<file path="config.mk">
export PLATFORM = ihp-sg13g2
export DESIGN_NAME = pixel2byte_packer
export DESIGN_NICKNAME = d
export VERILOG_FILES = /design/src/rtl/pixel2byte_packer.sv
export SDC_FILE = /design/constraint.sdc
export NUM_CORES = 1
export LEC_CHECK = 0
export ABC_AREA = 1
export BUFFER_PORTS_ARGS = -buffer_cell sg13g2_buf_4
export CAP_MARGIN = 20
export CORE_MARGIN = 18
export CORE_UTILIZATION = 52
export CTS_CLUSTER_SIZE = 8
export DETAILED_ROUTE_END_ITERATION = 8
export GPL_TIMING_DRIVEN = 0
export PLACE_DENSITY_LB_ADDON = 0.12
export SYNTH_ARGS = -nofsm -noshare
export SYNTH_HDL_FRONTEND = slang
export SYNTH_SLANG_ARGS = --single-unit
</file>
<file path="constraint.sdc">
create_clock -name WrClock -period 1.7 [get_ports WrClock]
set_clock_uncertainty 0.05 [all_clocks]
set_input_delay 0.085 -clock WrClock [delete_from_list [all_inputs] [get_ports WrClock]]
set_output_delay 0.085 -clock WrClock [all_outputs]
set_load 0.01 [all_outputs]
</file>
<file path="src/rtl/pixel2byte_packer.sv">
// Packs RAW8/RAW10/RAW12 pixels into the CSI-2 byte stream for the pixel-to-byte FIFO
// and reports each line's byte count as the CSI-2 word count.
module pixel2byte_packer #(
    parameter int PIX_BITS = 10,
    parameter int WC_WIDTH = 16
) (
    input  logic                WrClock,
    input  logic                Reset,
    input  logic [PIX_BITS-1:0] pix_data,
    input  logic                pix_valid,
    input  logic                pix_last,
    output logic                pix_ready,
    output logic [7:0]          fifo_Data,
    output logic                fifo_WrEn,
    input  logic                fifo_AlmostFull,
    input  logic                fifo_Full,
    output logic [WC_WIDTH-1:0] line_wc,
    output logic                line_wc_valid,
    output logic                err_partial,
    output logic                err_overflow
);

    generate
        if (PIX_BITS != 8 && PIX_BITS != 10 && PIX_BITS != 12) begin : g_bad_pix_bits
            $error("pixel2byte_packer: PIX_BITS must be 8, 10 or 12");
        end
    endgenerate

    typedef enum logic {
        COLLECT  = 1'b0,
        EMIT_LSB = 1'b1
    } state_t;

    // Index of the last pixel in an LSB-sharing group (4 pixels for RAW10, 2 for RAW12).
    localparam logic [1:0]          GROUP_LAST = (PIX_BITS == 12) ? 2'd1 : 2'd3;
    localparam logic [WC_WIDTH-1:0] WC_ONE     = {{(WC_WIDTH-1){1'b0}}, 1'b1};

    state_t              state_q, state_d;
    logic [1:0]          k_q, k_d;
    logic [7:0]          lsb_q, lsb_d;
    logic                last_q, last_d;
    logic [7:0]          data_q, data_d;
    logic                wr_q, wr_d;
    logic [WC_WIDTH-1:0] count_q, count_d;
    logic [WC_WIDTH-1:0] wc_q, wc_d;
    logic                wcv_q, wcv_d;
    logic                partial_q, partial_d;
    logic                overflow_q, overflow_d;

    logic                accept_s;
    logic                final_s;
    logic [7:0]          msb_s;
    logic [3:0]          lsb_nib_s;
    logic [2:0]          lsb_shift_s;

    assign pix_ready     = (state_q == COLLECT) && !fifo_AlmostFull;
    assign accept_s      = pix_valid && pix_ready;
    assign msb_s         = pix_data[PIX_BITS-1 -: 8];

    assign fifo_Data     = data_q;
    assign fifo_WrEn     = wr_q;
    assign line_wc       = wc_q;
    assign line_wc_valid = wcv_q;
    assign err_partial   = partial_q;
    assign err_overflow  = overflow_q;

    // Low-order pixel bits and their bit position inside the shared LSB byte.
    always_comb begin
        if (PIX_BITS == 10) begin
            lsb_nib_s   = {2'b00, pix_data[1:0]};
            lsb_shift_s = {k_q, 1'b0};
        end else if (PIX_BITS == 12) begin
            lsb_nib_s   = pix_data[3:0];
            lsb_shift_s = {k_q[0], 2'b00};
        end else begin
            lsb_nib_s   = 4'h0;
            lsb_shift_s = 3'd0;
        end
    end

    // Next-state logic: pixel accept, LSB emission, line byte counting and error flags.
    always_comb begin
        state_d    = state_q;
        k_d        = k_q;
        lsb_d      = lsb_q;
        last_d     = last_q;
        data_d     = data_q;
        wr_d       = 1'b0;
        count_d    = count_q;
        wc_d       = wc_q;
        wcv_d      = 1'b0;
        partial_d  = partial_q;
        overflow_d = overflow_q | (wr_q & fifo_Full);
        final_s    = 1'b0;

        case (state_q)
            COLLECT: begin
                if (accept_s) begin
                    data_d = msb_s;
                    wr_d   = 1'b1;
                    if (PIX_BITS == 8) begin
                        final_s = pix_last;
                    end else begin
                        lsb_d = lsb_q | ({4'h0, lsb_nib_s} << lsb_shift_s);
                        if ((k_q == GROUP_LAST) || pix_last) begin
                            state_d   = EMIT_LSB;
                            last_d    = pix_last;
                            partial_d = partial_q | (k_q != GROUP_LAST);
                        end else begin
                            k_d = k_q + 2'd1;
                        end
                    end
                end else begin
                    wr_d = 1'b0;
                end
            end
            EMIT_LSB: begin
                // Committed regardless of AlmostFull; the FIFO threshold reserves room for it.
                data_d  = lsb_q;
                wr_d    = 1'b1;
                final_s = last_q;
                lsb_d   = 8'h00;
                k_d     = 2'd0;
                last_d  = 1'b0;
                state_d = COLLECT;
            end
            default: begin
                state_d = COLLECT;
                k_d     = 2'd0;
                lsb_d   = 8'h00;
                last_d  = 1'b0;
            end
        endcase

        if (wr_d && final_s) begin
            wc_d    = count_q + WC_ONE;
            wcv_d   = 1'b1;
            count_d = {WC_WIDTH{1'b0}};
        end else if (wr_d) begin
            count_d = count_q + WC_ONE;
        end else begin
            count_d = count_q;
        end
    end

    // State and output registers.
    always_ff @(posedge WrClock or posedge Reset) begin
        if (Reset) begin
            state_q    <= COLLECT;
            k_q        <= 2'd0;
            lsb_q      <= 8'h00;
            last_q     <= 1'b0;
            data_q     <= 8'h00;
            wr_q       <= 1'b0;
            count_q    <= {WC_WIDTH{1'b0}};
            wc_q       <= {WC_WIDTH{1'b0}};
            wcv_q      <= 1'b0;
            partial_q  <= 1'b0;
            overflow_q <= 1'b0;
        end else begin
            state_q    <= state_d;
            k_q        <= k_d;
            lsb_q      <= lsb_d;
            last_q     <= last_d;
            data_q     <= data_d;
            wr_q       <= wr_d;
            count_q    <= count_d;
            wc_q       <= wc_d;
            wcv_q      <= wcv_d;
            partial_q  <= partial_d;
            overflow_q <= overflow_d;
        end
    end

endmodule

</file>
==> results of run 1 <==
-- how the worst max path moves through the flow --
stage | from | endpoint | slack, ns
after floorplan | count_q[0]$_DFFE_PP0P_ | count_q[15]$_DFFE_PP0P_ | 0.16
after global placement | count_q[0]$_DFFE_PP0P_ | line_wc[15]$_DFFE_PP0P_ | -0.14
after detailed placement | count_q[0]$_DFFE_PP0P_ | line_wc[15]$_DFFE_PP0P_ | -0.24
after CTS | count_q[0]$_DFFE_PP0P_ | line_wc[15]$_DFFE_PP0P_ | 0.08
after global routing | count_q[1]$_DFFE_PP0P_ | line_wc[15]$_DFFE_PP0P_ | 0.005
final | count_q[1]$_DFFE_PP0P_ | line_wc[15]$_DFFE_PP0P_ | 0.18
-- report_power, final --
| group | internal (uW) | switching [uW] |
|---|---|---|
| Combinational | 448 | 410 |
| Sequential | 2330 | 165 |
| Clock | 195 | 262 |
| Total | 2980 | 838 |
-- metal layers --
| metal | part of all wire (%) | vias up | wire [um] | track usage [%] |
|---|---|---|---|---|
| Metal1 | - | 1043 | - | - |
| Metal2 | 51 | 897 | 4220 | 17.5 |
| Metal3 | 49 | 18 | 4040 | 12.2 |
| Metal4 | 0.83 | 0 | 69 | 0 |
| Metal5 | 0 | - | 0 | 0 |
-- timing repair --
| item | in CTS | in global routing |
|---|---|---|
| setup endpoints to repair | 8 | 18 |
| gates resized for setup | 0 | 5 |
| setup buffers | 5 | 4 |
| hold buffers | 3 | 2 |
| hold endpoints to repair | 3 | 2 |
| pin swaps | 3 | 3 |
-- state kept, by name (all words and copies together) (netlist names) --
signal,count
fifo_Data,8
line_wc_valid,1
k_q,2
err_overflow,1
last_q,1
lsb_q,8
count_q,16
err_partial,1
state_q,1
fifo_WrEn,1
line_wc,16
-- tightest hold or removal path: stages --
cell,delay (ns)
buf_4,0.06
nor3_1,0.03
a221oi_1,0.05
-- cell families (layout without fill, tap and decap cells) --
| kind of cell | Yosys count | in the layout | share of synthesized area, % |
|---|---|---|---|
| AOI/OAI and AO/OA | 52 | 52 | 11.6 |
| xor gates and xnor gates | 9 | 9 | 2.90 |
| buffers and inverters | 48 | 134 | 6.56 |
| DFF | 56 | 56 | 60.9 |
| muxes | 12 | 12 | 4.83 |
| and+or+nand+nor | 71 | 71 | 13.2 |
-- metrics by stage --
step | power [uW] | utilization [%] | cells | hold slack, ns | setup TNS, ns
5_1_grt | 4000 | 66.3 | 334 | 0.00162 | 0
2_1_floorplan | 2950 | - | 248 | 0.161 | 0
6_report | 3810 | 66.3 | 334 | 0.0178 | 0
3_5_place_dp | 3370 | 62.9 | 311 | 0.230 | -1.47
3_3_place_gp | 3320 | 61.2 | 292 | 0.227 | -1.24
4_1_cts | 3830 | 65.5 | 328 | 0.000309 | 0
-- final cells by class --
| type | count | area (um2) | area share [%] |
|---|---|---|---|
| clock buffers | 9 | 131 | 2.34 |
| multi-input cells | 144 | 1470 | 26.3 |
| flip-flops and latches | 56 | 2750 | 49.3 |
| plain buffers | 8 | 59.9 | 1.07 |
| repair buffers | 77 | 931 | 16.7 |
| inverters | 40 | 238 | 4.26 |
-- cell usage in the layout, fill, tap and decap left out, types with 2 or more instances in the layout --
cell,n
o21ai_1,34
inv_1,37
buf_1,31
a21o_1,2
nand4_1,2
nor2b_1,4
nor3_1,9
nor3_2,3
a21oi_1,7
buf_2,5
dlygate4sd3_1,5
nand3_1,5
and2_1,2
dfrbpq_1,54
xnor2_1,8
nand2_1,36
mux2_1,12
buf_4,53
dfrbpq_2,2
a221oi_1,8
nor2_1,7
==> results.ini, run 1 <==
[run_status]
outcome=finished clean

[logic_synthesis]
seq_area_frac_synth_pct=60.9
synthTopCellsByArea=dfrbpq_1 (61%), o21ai_1 (6.8%), nand2_1 (5.8%)
yosys_warnings=1
synthTopCellsByCount=dfrbpq_1 (56), inv_1 (38), nand2_1 (36)
synth_top_area_share_pct=60.9
synth-main-ff-cell=dfrbpq_1
yosys.cell_count.top_type=dfrbpq_1
syn_avg_cell_area_um2=18.2
yosysTopAreaCell=dfrbpq_1
synth_cell_types=25
synthCells=248
postSynthNetCount=264
ys_ff_latch=56
syn_area_mm2=0.00451

[critical_path]
cp.depth=12
reg2reg_setup_slack_ns=0.18
crit_type=reg2reg
crit_family=simple AND/OR/NAND/NOR gates
reg2reg_depth=12
crit_path_cell_trace=nand2_2 > nor3_2 > nand4_1 > buf_2 > nor3_2 > nand4_1 > buf_2 > nor3_2 > nand2_1 > nand2_1 > nand3_1 > nand2_1
slowest_stage=dfrbpq_2
max_stage_delay_ns=0.21
cp-start-kind=register
r2r_end=line_wc[15]$_DFFE_PP0P_
path_buf_inv=2
cp-end-kind=register
critPathMaxFanout=4
worstPathArrival_ns=1.59
rr_startpoint=count_q[1]$_DFFE_PP0P_
cp.required_ns=1.77

[route]
postRouteAntennaNets=0
wl_per_cell_um=24.9
vias=1958
drt-total-wl_mm=8.33
drt-vias-per-instance=5.86
dr.pass1.iters=4
route.detailed.drc=0
dr.first_iter.drc_count=100

[place]
pre_cts_ws_ns=-0.238
port_buffers=44
placed_cell_area_mm2=0.00528
dp_hpwl_mm=6.21
gp_congestion=0.484

[floorplanning]
taps=0
dieArea_mm2=0.0167
coreArea_mm2=0.00840
die_x_um=129
num_rows=24
initial_core_util_pct=53.6
die_height_um=129
ioPinCount=45

[timing]
period_minus_slack_ns=1.52
setup_slack_ns=0.182
relSlewSlack_pct=89.7
period_share_pct=89.3
max_freq_ghz=0.659
drv_fanout=0
slew_violations=0
hold_viol_final=0
tightest_slew_ns=0.259
rsz0062_at_grt=no
setup_viol=0

[pwr]
power.density_mw_per_mm2=684
ir_drop_mv=6.39
leakage_uw=0.210

[clock_network]
clockBufferDepth=2
cts-htree-levels=3
clk_latency_ns=0.23
cts_tree=done
clock-sinks=56
clockRootBuffer=buf_4
clkTransAtPathRegs_ns=0.05
numCtsBuffers=9

[min_path]
min_to=fifo_Data[5]$_DFFE_PP0P_
min_path_cells=3
holdCritPathClass=in2reg
min_from=pix_data[7]

[finish]
n_fill_cell=432
drive_gt1_share_pct=20.4
stdcell_area_mm2=0.00557
nets=352
area_growth_pct=23.7
n_antenna_cell=0

[grt]
grt_pass1_vias=2058
grt_first_pass_wirelength_mm=13.0
grt.total_usage_pct=7.27
antenna_found_initial=0
overflow=0
grt_max_degree=9

[job]
maxCapViolCount=0

Power figures use the tool's default switching activity.
==> inputs of run 2 (changes only) <==
Settings changed: CTS_BUF_LIST from default to sg13g2_buf_8.
==> results.ini, run 2 (synthesized netlist as in run 1, its figures left out) <==
[grt]
overflow=0  ; unchanged
grt_first_pass_wirelength_mm=13.1  ; +0.28%
grt_max_degree=9  ; unchanged
grt.total_usage_pct=7.24  ; -0.031 points
antenna_found_initial=0  ; unchanged
grt_pass1_vias=2060  ; +0.097%

[floorplanning]
die_height_um=129  ; unchanged
initial_core_util_pct=53.6  ; unchanged
ioPinCount=45  ; unchanged
coreArea_mm2=0.00840  ; unchanged
num_rows=24  ; unchanged
die_x_um=129  ; unchanged
taps=0  ; unchanged
dieArea_mm2=0.0167  ; unchanged

[place]
port_buffers=44  ; unchanged
gp_congestion=0.484  ; unchanged
placed_cells=311  ; unchanged
dp_hpwl_mm=6.21  ; unchanged

[min_path]
holdCritPathClass=in2reg
min_from=fifo_Full

[clock_network]
cts-htree-levels=3  ; unchanged
clockBufferDepth=2  ; unchanged
clock-sinks=56  ; unchanged
numCtsBuffers=9  ; unchanged
clk_latency_ns=0.17  ; -0.06 ns
cts_tree=done
clkTransAtPathRegs_ns=0.03  ; -0.02 ns
clockRootBuffer=buf_8

[critical_path]
worstPathArrival_ns=1.54  ; -0.05 ns
cp-start-kind=register
cp-end-kind=register
critPathMaxFanout=5  ; +1
crit_type=reg2reg
max_stage_delay_ns=0.22  ; about the same
slowest_stage=dfrbpq_2
cp.required_ns=1.71  ; -0.06 ns
crit_family=simple AND/OR/NAND/NOR gates
rr_startpoint=count_q[0]$_DFFE_PP0P_
path_buf_inv=2  ; unchanged
crit_path_cell_trace=nand2_2 > nor3_2 > nand4_1 > buf_2 > nor3_2 > nand4_1 > buf_2 > nor3_2 > nand2_1 > nand2_1 > nand3_1 > nand2_1
crit_start=count_q[0]$_DFFE_PP0P_

[finish]
final_cell_mix=dfrbpq_1 (54), buf_4 (44), inv_1 (38)
area_growth_pct=23.5
nets=346  ; -1.7%
drive_gt1_share_pct=20.4  ; +0.068 points
n_antenna_cell=0  ; unchanged
finalNonFillerCells=328  ; -1.8%
final_common_cell=dfrbpq_1

[timing]
hold_viol_final=0  ; unchanged
period_minus_slack_ns=1.53  ; +0.0155 ns
setup_viol=0  ; unchanged
relSlewSlack_pct=90.0  ; +0.31 points
drv_fanout=0  ; unchanged
period_share_pct=90.2  ; +0.91 points
holdWs_ns=0.0572  ; +0.0394 ns
tightest_slew_ns=0.251  ; -0.00781 ns
slew_violations=0  ; unchanged
max_freq_ghz=0.652  ; -1.0%

[run_status]
outcome=finished clean

[route]
dr.pass1.iters=4  ; unchanged
drt-total-wl_mm=8.22  ; -1.3%
vias=1949  ; -0.46%
postRouteAntennaNets=0  ; unchanged
drt-vias-per-instance=5.94  ; +1.4%
wl_per_cell_um=25.1  ; +0.50%
route.detailed.drc=0  ; unchanged
dr.first_iter.drc_count=93  ; -7.0%

[pwr]
ir_drop_mv=6.32  ; -1.0%
power.density_mw_per_mm2=725  ; +6.0%
leakage_uw=0.213  ; +1.1%

[job]
maxCapViolCount=0  ; unchanged

## run 2: changes by cell type in the layout (fill, tap and decap cells not counted)
cell           delta
buf_4             -9
buf_8             +9
dlygate4sd3_1     -5
buf_1             -1
inv_1             +1
inv_2             -1
## run 2: through the flow
stage	setup TNS, ns	instance area [um2]	total power (uW)	setup slack [ns]	util, %
5_1_grt	-0.0103	5560	4230	-0.0103	66.2
2_1_floorplan	0	4510	2950	0.161	-
6_report	0	5560	4040	0.167	66.2
4_1_cts	0	5540	4060	0.0836	65.9
3_5_place_dp	-1.47	5280	3370	-0.238	62.9
3_3_place_gp	-1.24	5150	3320	-0.142	61.2
## run 2: area by class of cell
class	instances	area [um2]
Buffer	8	59.9
Clock buffer	9	212
Fill cell	429	2840
Inverter	40	236
Multi-Input combinational cell	144	1470
Sequential cell	56	2750
Timing Repair Buffer	71	842
## run 2: worst register-to-register path, delay by kind of cell (launching register included)
| family | cells | stage delay [ns] |
|---|---|---|
| flops | 1 | 0.22 |
| buf+inv | 2 | 0.23 |
| simple gates | 10 | 0.91 |
## run 2: final timing paths
kind                                            to  slack (ns)  cells after the start
min in group asynchronous        state_q$_DFF_PP0_        0.26                      3
max in group asynchronous   line_wc[1]$_DFFE_PP0P_        1.03                      4
min                         err_overflow$_DFF_PP0_        0.06                      2
max reg2reg                line_wc[15]$_DFFE_PP0P_        0.17                     12
min reg2reg                 err_overflow$_DFF_PP0_        0.24                      1
max                        line_wc[15]$_DFFE_PP0P_        0.17                     12
## run 2: layer usage
| layer | wire length, um | up-vias | global-route usage [%] |
|---|---|---|---|
| Metal5 | 0 | - | 0 |
| Metal1 | - | 1030 | - |
| Metal3 | 4010 | 28 | 12.1 |
| Metal4 | 157 | 0 | 0 |
| Metal2 | 4060 | 891 | 17.5 |
## run 2: power breakdown
group          switching [uW]  internal [uW]  total, uW
combinational             403            440        843
sequential                167           2340       2510
clock                     295            390        685
## run 2: timing repair
| item | 4_1_cts | 5_1_grt |
|---|---|---|
| setup endpoints to repair | 8 | 18 |
| setup buffers | 5 | 3 |
| hold buffers | 0 | 0 |
| gates resized for setup | 0 | 4 |
| pin swaps | 3 | 4 |
==> inputs of run 3 (changes only) <==
Settings changed: CAP_MARGIN 20 to 30, CTS_BUF_LIST sg13g2_buf_8 to default, PLACE_DENSITY from default to 0.77, PLACE_DENSITY_LB_ADDON 0.12 to default.
==> results.ini, run 3 (synthesized netlist as in run 1, its figures left out) <==
[floorplanning]
die_x_um=129  ; unchanged
num_rows=24  ; unchanged
dieArea_mm2=0.0167  ; unchanged
taps=0  ; unchanged
coreArea_mm2=0.00840  ; unchanged
die_height_um=129  ; unchanged
ioPinCount=45  ; unchanged
initial_core_util_pct=53.6  ; unchanged

[timing]
hold_viol_final=0  ; unchanged
setup_slack_ns=0.125  ; -0.0419 ns
slew_violations=0  ; unchanged
rsz0062_at_grt=no
tightest_slew_ns=0.236  ; -0.0148 ns
period_minus_slack_ns=1.58  ; +0.0419 ns
drv_fanout=0  ; unchanged
max_freq_ghz=0.635  ; -2.7%
setup-tns-final_ns=0  ; unchanged
relSlewSlack_pct=90.6  ; +0.59 points
setup_viol=0  ; unchanged
period_share_pct=92.7  ; +2.5 points

[critical_path]
reg2reg_depth=11  ; -1
cp.required_ns=1.77  ; +0.06 ns
r2r_end=line_wc[15]$_DFFE_PP0P_
reg2reg_setup_slack_ns=0.12  ; -0.04 ns
cp-start-kind=register
cp-end-kind=register
worstPathArrival_ns=1.64  ; +0.10 ns
rr_startpoint=count_q[1]$_DFFE_PP0P_
critPathMaxFanout=4  ; -1
crit_type=reg2reg

[route]
drt-total-wl_mm=7.84  ; -4.6%
postRouteAntennaNets=0  ; unchanged
wl_per_cell_um=23.5  ; -6.3%
dr.pass1.iters=4  ; unchanged
drt-vias-per-instance=5.69  ; -4.3%
vias=1900  ; -2.5%
dr.first_iter.drc_count=63  ; -32%
route.detailed.drc=0  ; unchanged

[place]
dp_hpwl_mm=6.07  ; -2.3%
gp_congestion=0.473  ; -2.3%
pre_cts_ws_ns=-0.202  ; +0.0367 ns
port_buffers=44  ; unchanged

[finish]
final_common_cell=dfrbpq_1
n_fill_cell=419  ; -2.3%
multi_input_area_mm2=0.00147  ; unchanged
area_growth_pct=22.7
drive_gt1_share_pct=19.5  ; -0.97 points
seq_area_mm2=0.00275  ; unchanged
nets=352  ; +1.7%
n_antenna_cell=0  ; unchanged
final_cell_mix=dfrbpq_1 (54), buf_4 (53), inv_1 (38)

[min_path]
min_from=pix_last
holdCritPathClass=in2reg
min_path_cells=3  ; +1
min_to=last_q$_DFFE_PP0P_

[clock_network]
clockBufferDepth=2  ; unchanged
clk_latency_ns=0.23  ; +0.06 ns
cts_tree=done
clkTransAtPathRegs_ns=0.05  ; +0.02 ns
clockRootBuffer=buf_4
cts-htree-levels=3  ; unchanged
clock-sinks=56  ; unchanged
numCtsBuffers=9  ; unchanged

[pwr]
leakage_uw=0.213  ; +0.37%
power.density_mw_per_mm2=686  ; -5.4%
ir_drop_mv=6.09  ; -3.6%
total_power_uw=3790  ; -6.0%

[grt]
grt_first_pass_wirelength_mm=12.3  ; -6.2%
grt_pass1_vias=2003  ; -2.8%
grt.total_usage_pct=6.68  ; -0.56 points
overflow=0  ; unchanged
grt_max_degree=9  ; unchanged
antenna_found_initial=0  ; unchanged

[run_status]
outcome=finished clean

[job]
maxCapViolCount=0  ; unchanged

run 3: report_power, final:
group          internal [uW]  switching [uW]
Sequential              2330             163
Clock                    195             254
Combinational            443             406
Total                   2970             822
run 3: layout make-up:
type,count,area share [%]
Sequential cell,56,49.7
Timing Repair Buffer,77,16.1
Buffer,8,1.08
Inverter,40,4.26
Multi-Input combinational cell,144,26.5
Clock buffer,9,2.36
run 3: what timing repair did:
| action | in CTS | in global routing |
|---|---|---|
| gates cloned | 0 | 0 |
| hold endpoints to repair | 1 | 0 |
| setup buffers | 8 | 5 |
| resized for setup | 1 | 3 |
| setup endpoints to repair | 8 | 14 |
| pin swaps | 3 | 4 |
| hold buffers | 1 | 0 |
run 3: worst max-delay path by stage:
stage	start	end	slack, ns	cells past startpoint
floorplan	count_q[0]$_DFFE_PP0P_	count_q[15]$_DFFE_PP0P_	0.16	9
global placement	count_q[0]$_DFFE_PP0P_	line_wc[15]$_DFFE_PP0P_	-0.12	10
detailed placement	count_q[0]$_DFFE_PP0P_	line_wc[15]$_DFFE_PP0P_	-0.20	10
CTS	count_q[0]$_DFFE_PP0P_	count_q[8]$_DFFE_PP0P_	0.05	13
global route	count_q[0]$_DFFE_PP0P_	line_wc[15]$_DFFE_PP0P_	0.009	11
finish	count_q[1]$_DFFE_PP0P_	line_wc[15]$_DFFE_PP0P_	0.12	11
run 3: metrics by stage:
step                area (um2)  hold WS, ns  util, %  cells
floorplan                 4510        0.161        -    248
global placement          5150        0.224     61.2    292
detailed placement        5280        0.230     62.9    311
CTS                       5490      0.00756     65.3    329
global route              5530      0.00360     65.8    334
finish                    5530       0.0162     65.8    334
run 3: routing by layer:
layer | vias to the layer above | wire (um) | track usage [%]
Metal1 | 1039 | - | -
Metal2 | 841 | 4210 | 16.8
Metal3 | 20 | 3580 | 10.7
Metal4 | 0 | 54 | 0
Metal5 | - | 0 | 0
run 3: worst max-delay path, stage by stage, from the launching register on:
cell      delay, ns
dfrbpq_2       0.21
nand2_2        0.08
nor3_2         0.14
nand4_1        0.13
buf_1          0.12
nor3_2         0.11
nand4_1        0.18
nor3_2         0.17
nand2_1        0.07
nand2_1        0.05
nand3_1        0.10
nand2_1        0.05
